`src/rtl/spi_controller.sv`:
```
// spi_controller: CPU-mapped SPI master (mode 0, MSB first), one byte per transfer.
// Registers: 0 DATA (write starts a transfer, read returns last rx byte and clears DONE),
//            1 CTRL/STATUS (bit0 BUSY, bit1 CS, bit7 DONE), 2 DIV, 3 reserved.
module spi_controller #(
  parameter logic [7:0] DEFAULT_DIV = 8'd3,
  parameter int         NUM_BITS    = 8
) (
  input  logic       clk,
  input  logic       reset,
  input  logic       cs,
  input  logic [1:0] addr,
  input  logic       we,
  input  logic [7:0] i_data,
  output logic [7:0] o_data,
  output logic       sd_cs,
  output logic       spi_clk,
  output logic       spi_mosi,
  input  logic       spi_miso
);

  localparam logic [3:0] LAST_BIT = 4'(NUM_BITS - 1);

  typedef enum logic [1:0] {
    S_IDLE,
    S_LOW,
    S_HIGH
  } state_t;

  state_t     state_q;
  logic       busy_q;
  logic       done_q;
  logic       cs_bit_q;
  logic       sclk_q;
  logic       mosi_q;
  logic [7:0] div_q;
  logic [7:0] div_active_q;
  logic [7:0] half_cnt_q;
  logic [7:0] tx_sh_q;
  logic [7:0] rx_sh_q;
  logic [7:0] rx_q;
  logic [3:0] bit_cnt_q;

  logic wr_data;
  logic rd_data;
  logic wr_ctrl;
  logic wr_div;
  logic half_end;

  assign sd_cs    = cs_bit_q;
  assign spi_clk  = sclk_q;
  assign spi_mosi = mosi_q;

  // Bus decode strobes and end-of-half-period flag.
  always_comb begin
    wr_data  = cs && we  && (addr == 2'd0);
    rd_data  = cs && !we && (addr == 2'd0);
    wr_ctrl  = cs && we  && (addr == 2'd1);
    wr_div   = cs && we  && (addr == 2'd2);
    half_end = (half_cnt_q == div_active_q);
  end

  // Read mux; combinational from addr so the CPU sees data in the same cycle.
  always_comb begin
    o_data = '0;
    unique case (addr)
      2'd0:    o_data = rx_q;
      2'd1:    o_data = {done_q, 5'b0, cs_bit_q, busy_q};
      2'd2:    o_data = div_q;
      default: o_data = '0;
    endcase
  end

  // Register file and bit-shifting state machine. The DONE clear from a
  // DATA read is assigned before the FSM so a coincident completion wins.
  always_ff @(posedge clk) begin
    if (!reset) begin
      state_q      <= S_IDLE;
      busy_q       <= 1'b0;
      done_q       <= 1'b0;
      cs_bit_q     <= 1'b1;
      sclk_q       <= 1'b0;
      mosi_q       <= 1'b1;
      div_q        <= DEFAULT_DIV;
      div_active_q <= DEFAULT_DIV;
      half_cnt_q   <= '0;
      tx_sh_q      <= '0;
      rx_sh_q      <= '0;
      rx_q         <= '0;
      bit_cnt_q    <= '0;
    end else begin
      if (wr_ctrl) cs_bit_q <= i_data[1];
      if (wr_div)  div_q    <= i_data;
      if (rd_data) done_q   <= 1'b0;

      unique case (state_q)
        S_IDLE: begin
          if (wr_data) begin
            tx_sh_q      <= i_data;
            div_active_q <= div_q;
            busy_q       <= 1'b1;
            done_q       <= 1'b0;
            mosi_q       <= i_data[7];
            half_cnt_q   <= '0;
            bit_cnt_q    <= '0;
            state_q      <= S_LOW;
          end
        end
        S_LOW: begin
          if (half_end) begin
            half_cnt_q <= '0;
            sclk_q     <= 1'b1;
            rx_sh_q    <= {rx_sh_q[6:0], spi_miso};
            state_q    <= S_HIGH;
          end else begin
            half_cnt_q <= half_cnt_q + 8'd1;
          end
        end
        S_HIGH: begin
          if (half_end) begin
            half_cnt_q <= '0;
            sclk_q     <= 1'b0;
            bit_cnt_q  <= bit_cnt_q + 4'd1;
            if (bit_cnt_q == LAST_BIT) begin
              busy_q  <= 1'b0;
              done_q  <= 1'b1;
              rx_q    <= rx_sh_q;
              mosi_q  <= 1'b1;
              state_q <= S_IDLE;
            end else begin
              tx_sh_q <= {tx_sh_q[6:0], 1'b0};
              mosi_q  <= tx_sh_q[6];
              state_q <= S_LOW;
            end
          end else begin
            half_cnt_q <= half_cnt_q + 8'd1;
          end
        end
        default: state_q <= S_IDLE;
      endcase
    end
  end

endmodule

```
`config.mk`:
```
export PLATFORM = asap7
export DESIGN_NAME = spi_controller
export DESIGN_NICKNAME = d
export VERILOG_FILES = /design/src/rtl/spi_controller.sv
export SDC_FILE = /design/constraint.sdc
export NUM_CORES = 1
export LEC_CHECK = 0
export BUFFER_PORTS_ARGS = -buffer_cell BUFx2_ASAP7_75t_R
export CORE_AREA = 1.5 1.5 11 11.2
export CORNER = TC
export CTS_CLUSTER_SIZE = 24
export DETAILED_ROUTE_END_ITERATION = 12
export DIE_AREA = 0 0 12.5 12.7
export PLACE_DENSITY = 0.76
export REMOVE_ABC_BUFFERS = 1
export SYNTH_ARGS = -nofsm -noshare
export SYNTH_HDL_FRONTEND = slang
export SYNTH_SLANG_ARGS = --single-unit
```
`constraint.sdc`:
```
# times in ps, capacitances in fF
create_clock -name clk -period 295 [get_ports clk]
set_input_delay 14.75 -clock clk [delete_from_list [all_inputs] [get_ports clk]]
set_output_delay 14.75 -clock clk [all_outputs]
set_load 5 [all_outputs]
```
## Yosys cells after proc, flatten, opt, wreduce, memory -nomap -nowiden

Cells that the tools add are included.

| storage, ports and cells | value |
|---|---|
| flip-flop bits (word level) | 58 |
| bits of input ports | 15 |
| output and inout port bits | 11 |
| word-level logic and storage cells | 80 |

| cells by class | value |
|---|---|
| add/subtract/negate cells | 2 |
| eq/ne operators | 11 |
| mux-type cells | 32 |
| reduce and logical (&&, ||, !) cells | 22 |

Operator list:

| kind | number |
|---|---|
| one-hot mux 8 bit (3 select lines) | 1 |
| two-way mux 7 bit | 3 |
| two-way mux 8 bit | 2 |
| one-hot mux 8 bit (2 select lines) | 1 |
| one-hot mux 7 bit (2 select lines) | 1 |
| two-way mux 1 bit | 13 |
| AND reduction 3 bit | 4 |
| != test 2 bit (second input constant) | 5 |
| adder 8 x 1 -> 8 bit (second input constant) | 1 |
| == test 8 bit | 1 |
| two-way mux 4 bit | 2 |
| one-hot mux 1 bit (2 select lines) | 4 |
| one-hot mux 4 bit (2 select lines) | 1 |
| AND reduction 4 bit | 2 |
| logical AND 1 bit | 6 |
| two-way mux 2 bit | 3 |
| one-hot mux 2 bit (3 select lines) | 1 |
| AND reduction 2 bit | 3 |
| nonzero test 2 bit | 3 |
| adder 4 x 1 -> 4 bit (second input constant) | 1 |
| == test 2 x 1 -> 1 bit (second input constant) | 2 |
| == test 2 bit (second input constant) | 2 |
| == test 4 x 3 -> 1 bit (second input constant) | 1 |
| zero test 2 bit | 2 |
| other kinds (2) | 2 |

## Logic depth before layout (Yosys ltp)

Gate-level depths: netlist of run 1.

| depth | value |
|---|---|
| depth after elaboration | 7 |
| depth in mapped cells | 8 |
| mapped depth without buffers | 5 |

## Worst setup path after synthesis of run 1

OpenSTA, ideal clock, no wires.

| path | value |
|---|---|
| kind | register to register |
| start point | reg half_cnt_q[5] |
| end point | reg bit_cnt_q[1] |
| library setup time | 20.3 ps |
| arrival | 253.8 ps |
| required time | 274.7 ps |
| setup slack | 20.8 ps |
| stages on the path, launching flop included | 6 |
| path buffers | 0 |
| clock period less this slack | 274.2 ps |
| cell sequence | DFFHQNx1 XOR2x2 OR4x1 OR4x1 XOR2x2 AND3x1 |

| between the ends | value |
|---|---|
| longest elaborated chain between the ends | 3 |

RTL lines:

| element | RTL line | RTL |
|---|---|---|
| start, declared | 37 | `logic [7:0] half_cnt_q;` |
| start signal, assigned | 115 | `half_cnt_q <= half_cnt_q + 8'd1;` |
| start signal, assigned | 135 | `half_cnt_q <= half_cnt_q + 8'd1;` |
| == test 8 bit | 59 | `half_end = (half_cnt_q == div_active_q);` |
| != test 2 bit (no line) | -- |  |
| AND reduction 3 bit (no line) | -- |  |
| end signal, assigned | 122 | `bit_cnt_q <= bit_cnt_q + 4'd1;` |
| end, declared | 41 | `logic [3:0] bit_cnt_q;` |

Every way passes these cells.
A chain may end at the register's enable or synchronous reset.

## Worst setup path in the final report of run 1

| path | value |
|---|---|
| start point | reg half_cnt_q[3] |
| end point | reg bit_cnt_q[1] |

The elaborated chain is that of the path after synthesis.

==> impl_metrics.env, run 1 <==
export IMPL_cp_required_ps=344
export IMPL_synth_warnings=1
export IMPL_cts_tree="built"
export IMPL_fp_row_count=35
export IMPL_synthFlopType="DFFHQNx1"
export IMPL_tightest_slew_ps=132
export IMPL_hold_buffers=18
export IMPL_hpwlAfterDp_um=573
export IMPL_grt_total_usage=0.0629
export IMPL_cts_root_buf="BUFx2"
export IMPL_fp_dieW_um=12.5
export IMPL_cp_end_kind="flip-flop"
export IMPL_whs_path_depth=4
export IMPL_cts_setup_buffers=0
export IMPL_whs_ps=2.11
export IMPL_r2r_end="bit_cnt_q[1]$_SDFFE_PN0P_"
export IMPL_slowest_stage="DFFHQNx1"
export IMPL_cts_made_buffers=9
export IMPL_cp_start_kind="flip-flop"
export IMPL_initial_core_util=0.493
export IMPL_min_from="addr[1]"
export IMPL_antenna_left=0
export IMPL_synthArstFlopShare=0
export IMPL_insertion_delay_ps=62
export IMPL_cap_viol_max_count=0
export IMPL_final_cells=461
export IMPL_synth_most_common_cell="DFFHQNx1"
export IMPL_grt_pass1_vias=2930
export IMPL_layout_min_cycle_time_ps=284
export IMPL_route_detailed_drc=0
export IMPL_ys_ff_latch=58
export IMPL_setup_viol_count_final=0
export IMPL_htree_levels=3
export IMPL_rsz0062_at_grt="no"
export IMPL_drtPass1Iterations=3
export IMPL_p_leak_nw=49.4
export IMPL_synth_area_leaders="DFFHQNx1, OA211x2, NAND2x1"
export IMPL_routedWlPerCell_um=1.71
export IMPL_fin_crit_sh=0.961
export IMPL_slew_violations=0
export IMPL_powerDensity_nw_per_um2=9700
export IMPL_vias=3045
export IMPL_antenna_cells=0
export IMPL_status="finished, final reports clean"
export IMPL_fin_nets=401
export IMPL_path_class="flip-flop to flip-flop"
export IMPL_grt_max_degree=31
export IMPL_slew_headroom=0.589
export IMPL_synth_area_um2=44.1
export IMPL_fin_skew_ps=5.71
export IMPL_ir_drop_mv=4.02
export IMPL_tns_ps=0
export IMPL_drt_wl_total_um=788
export IMPL_first_iter_violations=72
export IMPL_hold_viol=0
export IMPL_cts_num_sinks=58
export IMPL_core_um2=89.3
export IMPL_synth_area_per_cell_um2=0.129
export IMPL_finalPower_mw=0.489
export IMPL_synth_top_area_share=0.384
export IMPL_cts_reportedPaths_clkPinSlew_ps=32
export IMPL_ios=26
export IMPL_drive_above_1_share=0.435
export IMPL_worstPathArrival_ps=333
export IMPL_port_buffers=25
export IMPL_r2r_setup_slack_ps=11
export IMPL_timing_rr_start="half_cnt_q[3]$_SDFFE_PN0P_"
export IMPL_utilization=0.564
export IMPL_die_y_um=12.7
export IMPL_placedCellCount=427
export IMPL_via_per_inst=6.61
export IMPL_fmax_ghz=3.53
export IMPL_hold_path_class="input pin to flip-flop"
export IMPL_ys_types=28
export IMPL_cts_resized=0
export IMPL_synth_seq_area_share=0.384
export IMPL_grt_pass1_wl_um=1320
export IMPL_cts_buffer_depth=2
export IMPL_cp_max_fo=6
export IMPL_synthTopCellsByCount="DFFHQNx1, NAND2x1, OA211x2"
export IMPL_worstHoldEndpoint="sd_cs$_SDFFE_PN1P_"
export IMPL_crit_chain="XOR2x2, OR4x1, OR4x1, XOR2x2, AND3x1"
export IMPL_r2r_cells=5
export IMPL_syn_inst=341
export IMPL_synthToLayoutAreaGrowth_pct=14.3
export IMPL_synth_top_area_cell="DFFHQNx1"
export IMPL_grt_remaining_overflow=0
export IMPL_slowest_delay_ps=75
export IMPL_gp_congestion=0.556
export IMPL_die_area_um2=159
[layout make-up]
cell class | count | area [um2]
Inverter | 38 | 1.68
Clock inverter | 4 | 0.321
Sequential cell | 58 | 16.9
Multi-Input combinational cell | 222 | 23.3
Fill cell | 470 | 38.9
Tap cell | 70 | 2.04
Clock buffer | 12 | 1.65
Timing Repair Buffer | 57 | 4.48
[kinds of logic after synthesis]
kind of cell	count (synthesis)	share of synthesized area
DFF	58	0.384
buffers and inverters	61	0.0877
and+or+nand+nor	112	0.234
xor gates and xnor gates	18	0.0659
AOI/OAI and AO/OA	92	0.228
[per-layer routing]
layer | vias up | GRT usage | routed length [um]
M3 | 132 | 0.119 | 382
M4 | 23 | 0.0220 | 60
M7 | - | 0 | 0
M6 | 0 | 0 | 0
M2 | 1634 | 0.147 | 326
M1 | 1256 | - | -
M5 | 0 | 0.0194 | 18
[sequential cells by signal, indices dropped and copies added (netlist names)]
signal	cells
half_cnt_q	8
rx_q	8
div_q	8
busy_q	1
spi_mosi	1
done_q	1
rx_sh_q	8
sd_cs	1
bit_cnt_q	4
spi_clk	1
tx_sh_q	7
div_active_q	8
state_q	2
[metrics by stage]
step | setup slack, ps | area (um2)
floorplan | -33.9 | 41.9
global placement | 17.4 | 47.1
CTS | 12.5 | 50.4
detailed placement | 14.0 | 47.1
finish | 11.4 | 50.4
global route | 4.93 | 50.4
[worst max-delay path: cells and delay by family, from the launching register on]
kind          cells  cell delay [ps]
xor+xnor          2               70
simple gates      3              126
flops             1               75
[report_power, final]
group,internal (mW),switching (mW)
registers,0.235,0.00327
logic,0.0230,0.0243
clock network,0.110,0.0934
total,0.367,0.121
[layout by cell type (no fill, tap or decap)]
cell	count
DFFHQNx1	58
NAND2x1	52
BUFx2	52
OA211x2	47
INVx1	37
AO21x1	17
OA21x2	14
AND3x1	12
BUFx3	12
XOR2x2	10
AND2x2	9
NOR2x1	9
AND4x1	8
OR4x1	8
XNOR2x2	7
OR3x1	7
AO21x2	6
OAI22x1	4
OAI21x1	3
INVx3	3
NOR3x1	2
OR2x2	2
OR5x1	2
BUFx24	2
BUFx6f	2
INVx2	1
XNOR2x1	1
OR2x6	1
AOI21x1	1
BUFx4f	1
INVx5	1
[worst max-delay path by stage]
stage / start / endpoint / slack [ps] / cells past startpoint
after floorplan: state_q[0]$_SDFFE_PN0P_ / tx_sh_q[1]$_SDFFE_PN0P_ / -34 / 5
after global placement: half_cnt_q[1]$_SDFFE_PN0P_ / bit_cnt_q[1]$_SDFFE_PN0P_ / 17 / 5
after detailed placement: half_cnt_q[3]$_SDFFE_PN0P_ / bit_cnt_q[1]$_SDFFE_PN0P_ / 14 / 5
after CTS: half_cnt_q[3]$_SDFFE_PN0P_ / bit_cnt_q[1]$_SDFFE_PN0P_ / 12 / 5
after global routing: half_cnt_q[1]$_SDFFE_PN0P_ / bit_cnt_q[1]$_SDFFE_PN0P_ / 5 / 5
final: half_cnt_q[3]$_SDFFE_PN0P_ / bit_cnt_q[1]$_SDFFE_PN0P_ / 11 / 5
Note: power is estimated with default switching activity, not from simulation.
==> run 2: changes to the inputs <==
CORE_AREA = 1.5 1.5 9.3 13.3   (was 1.5 1.5 11 11.2)
DIE_AREA = 0 0 10.8 14.8   (was 0 0 12.5 12.7)
SETUP_SLACK_MARGIN = 30.0   (was unset)
==> run 2 against run 1 <==
Effect of this change:
- worst hold slack barely moved
- final area up 4.0%
- critical endpoint is now tx_sh_q[3]$_SDFFE_PN0P_
- via count rose by 2.9%
- highest routed layer unchanged
- non-clock buffer count grew 7
- global-route usage up 0.45 points
- core utilization up 1.6 points
==> impl_metrics.env, run 2 (synthesis results as in run 1) <==
export IMPL_min_from="i_data[4]"
export IMPL_cp_start_kind="flip-flop"
export IMPL_switching_share=0.223
export IMPL_hpwlAfterDp_um=598
export IMPL_share_seq_of_total_power=0.454
export IMPL_layout_commonest_cell="DFFHQNx1"
export IMPL_cts_num_sinks=58
export IMPL_mostFrequentLayoutCells="DFFHQNx1, NAND2x1, OA211x2"
export IMPL_placedCellCount=442
export IMPL_combPwrFrac=0.094
export IMPL_cts_reportedPaths_clkPinSlew_ps=22
export IMPL_cts_buffer_depth=2
export IMPL_grt_pass1_vias=2977
export IMPL_vias=3133
export IMPL_via_per_inst=6.46
export IMPL_route_detailed_drc=0
export IMPL_finalPower_mw=0.526
export IMPL_m4WireLength_um=61
export IMPL_slew_violations=0
export IMPL_crit_chain="XOR2x2, OR4x1, OA21x2, OA211x2, AO21x2"
export IMPL_cp_max_fo=10
export IMPL_r2r_end="tx_sh_q[3]$_SDFFE_PN0P_"
export IMPL_wl_m2_um=301
export IMPL_powerDensity_nw_per_um2=10000
export IMPL_fin_crit_sh=0.935
export IMPL_die_area_um2=160
export IMPL_seq_area_um2=16.9
export IMPL_dpl_cell_area_um2=47.5
export IMPL_initial_core_util=0.488
export IMPL_whs_path_depth=3
export IMPL_r2r_cells=5
export IMPL_die_y_um=14.8
export IMPL_hold_viol=0
export IMPL_fin_area_um2=52.4
export IMPL_final_cells=485
export IMPL_core_um2=90.3
export IMPL_routedWlPerCell_um=1.79
export IMPL_utilization=0.580
export IMPL_top_layer="M5"
export IMPL_grt_max_degree=35
export IMPL_cp_endpoint="tx_sh_q[3]$_SDFFE_PN0P_"
export IMPL_drive_above_1_share=0.459
export IMPL_fin_skew_ps=4.23
export IMPL_slowest_stage="DFFHQNx1"
export IMPL_synthToLayoutAreaGrowth_pct=18.9
export IMPL_drtPass1Iterations=4
export IMPL_cts_tree="built"
export IMPL_grt_total_usage=0.0673
export IMPL_cts_root_buf="BUFx4"
export IMPL_path_class="flip-flop to flip-flop"
export IMPL_clkPwrFrac=0.452
export IMPL_antenna_left=0
export IMPL_p_int_mw=0.409
export IMPL_cap_viol_max_count=0
export IMPL_cp_required_ps=353
export IMPL_tightest_slew_ps=140
export IMPL_crit_start="div_active_q[4]$_SDFFE_PN0P_"
export IMPL_timing_rr_start="div_active_q[4]$_SDFFE_PN0P_"
export IMPL_fp_dieW_um=10.8
export IMPL_route_m3_wl_um=480
export IMPL_r2r_setup_slack_ps=19
export IMPL_layout_min_cycle_time_ps=276
export IMPL_ios=26
export IMPL_p_switching_mw=0.117
export IMPL_first_iter_violations=116
export IMPL_slew_headroom=0.564
export IMPL_worstPathArrival_ps=334
export IMPL_gp_congestion=0.526
export IMPL_fmax_ghz=3.62
export IMPL_antenna_cells=0
export IMPL_htree_levels=3
export IMPL_hold_path_class="input pin to flip-flop"
export IMPL_port_buffers=25
export IMPL_setup_viol_count_final=0
export IMPL_rsz0062_at_grt="yes"
export IMPL_status="finished, final reports clean"
export IMPL_fp_row_count=43
export IMPL_cts_made_buffers=9
export IMPL_p_leak_nw=53.0
export IMPL_fin_nets=409
export IMPL_grt_remaining_overflow=0
export IMPL_drt_wl_total_um=869
export IMPL_ir_drop_mv=3.48
export IMPL_cp_end_kind="flip-flop"
export IMPL_insertion_delay_ps=62
export IMPL_slowest_delay_ps=65
export IMPL_num_fill_cells=462
export IMPL_multi_input_area_um2=23.6
export IMPL_grt_pass1_wl_um=1350
export IMPL_whs_ps=2.09
run 2: power by group through the flow:
stage                     logic, mW  registers [mW]  clock network (mW)
after global placement       0.0434           0.248                   0
after CTS                    0.0478           0.239               0.239
after detailed placement     0.0435           0.248                   0
final                        0.0493           0.239               0.238
after floorplan              0.0276           0.248                   0
after global routing         0.0517           0.239               0.247
run 2: how the worst min path moves through the flow:
stage	endpoint
2_1_floorplan	div_active_q[0]$_SDFFE_PN1P_
3_3_place_gp	rx_sh_q[0]$_SDFFE_PN0P_
3_5_place_dp	rx_sh_q[0]$_SDFFE_PN0P_
4_1_cts	div_q[5]$_SDFFE_PN0P_
5_1_grt	div_q[4]$_SDFFE_PN0P_
6_report	div_q[4]$_SDFFE_PN0P_
run 2: cell type report:
class,count,area share
multi-input combinational,223,0.451
sequential,58,0.323
inverter,38,0.0323
clock buffer,15,0.0429
tap,86,0.0479
timing repair buffer,64,0.102
clock inverter,1,0.00139
run 2: critical path, delay by kind of cell, from the launching register on:
family | cells | cell delay [ps]
AO/OA/AOI/OAI | 3 | 114
flip-flops | 1 | 65
AND/OR/NAND/NOR | 1 | 54
XOR/XNOR | 1 | 34
run 2: metal layers:
layer,global-route usage,up-vias
M2,0.124,1704
M1,-,1274
M6,0,0
M3,0.150,131
M7,0,-
M5,0.0245,0
M4,0.0270,24
run 2: metrics by stage:
stage	TNS, ps	setup slack [ps]
after global placement	0	18.1
after global routing	0	14.8
after floorplan	-270	-33.9
after CTS	0	21.7
final	0	19.1
after detailed placement	0	13.6
run 2: what timing repair did:
action                                  CTS  global route
gates resized for setup                   3             6
hold endpoints to repair                 13             2
pin swaps                                10             4
setup buffers                             8             4
gates cloned                              0             2
hold buffers                             11             2
endpoints found under the setup margin   24            32
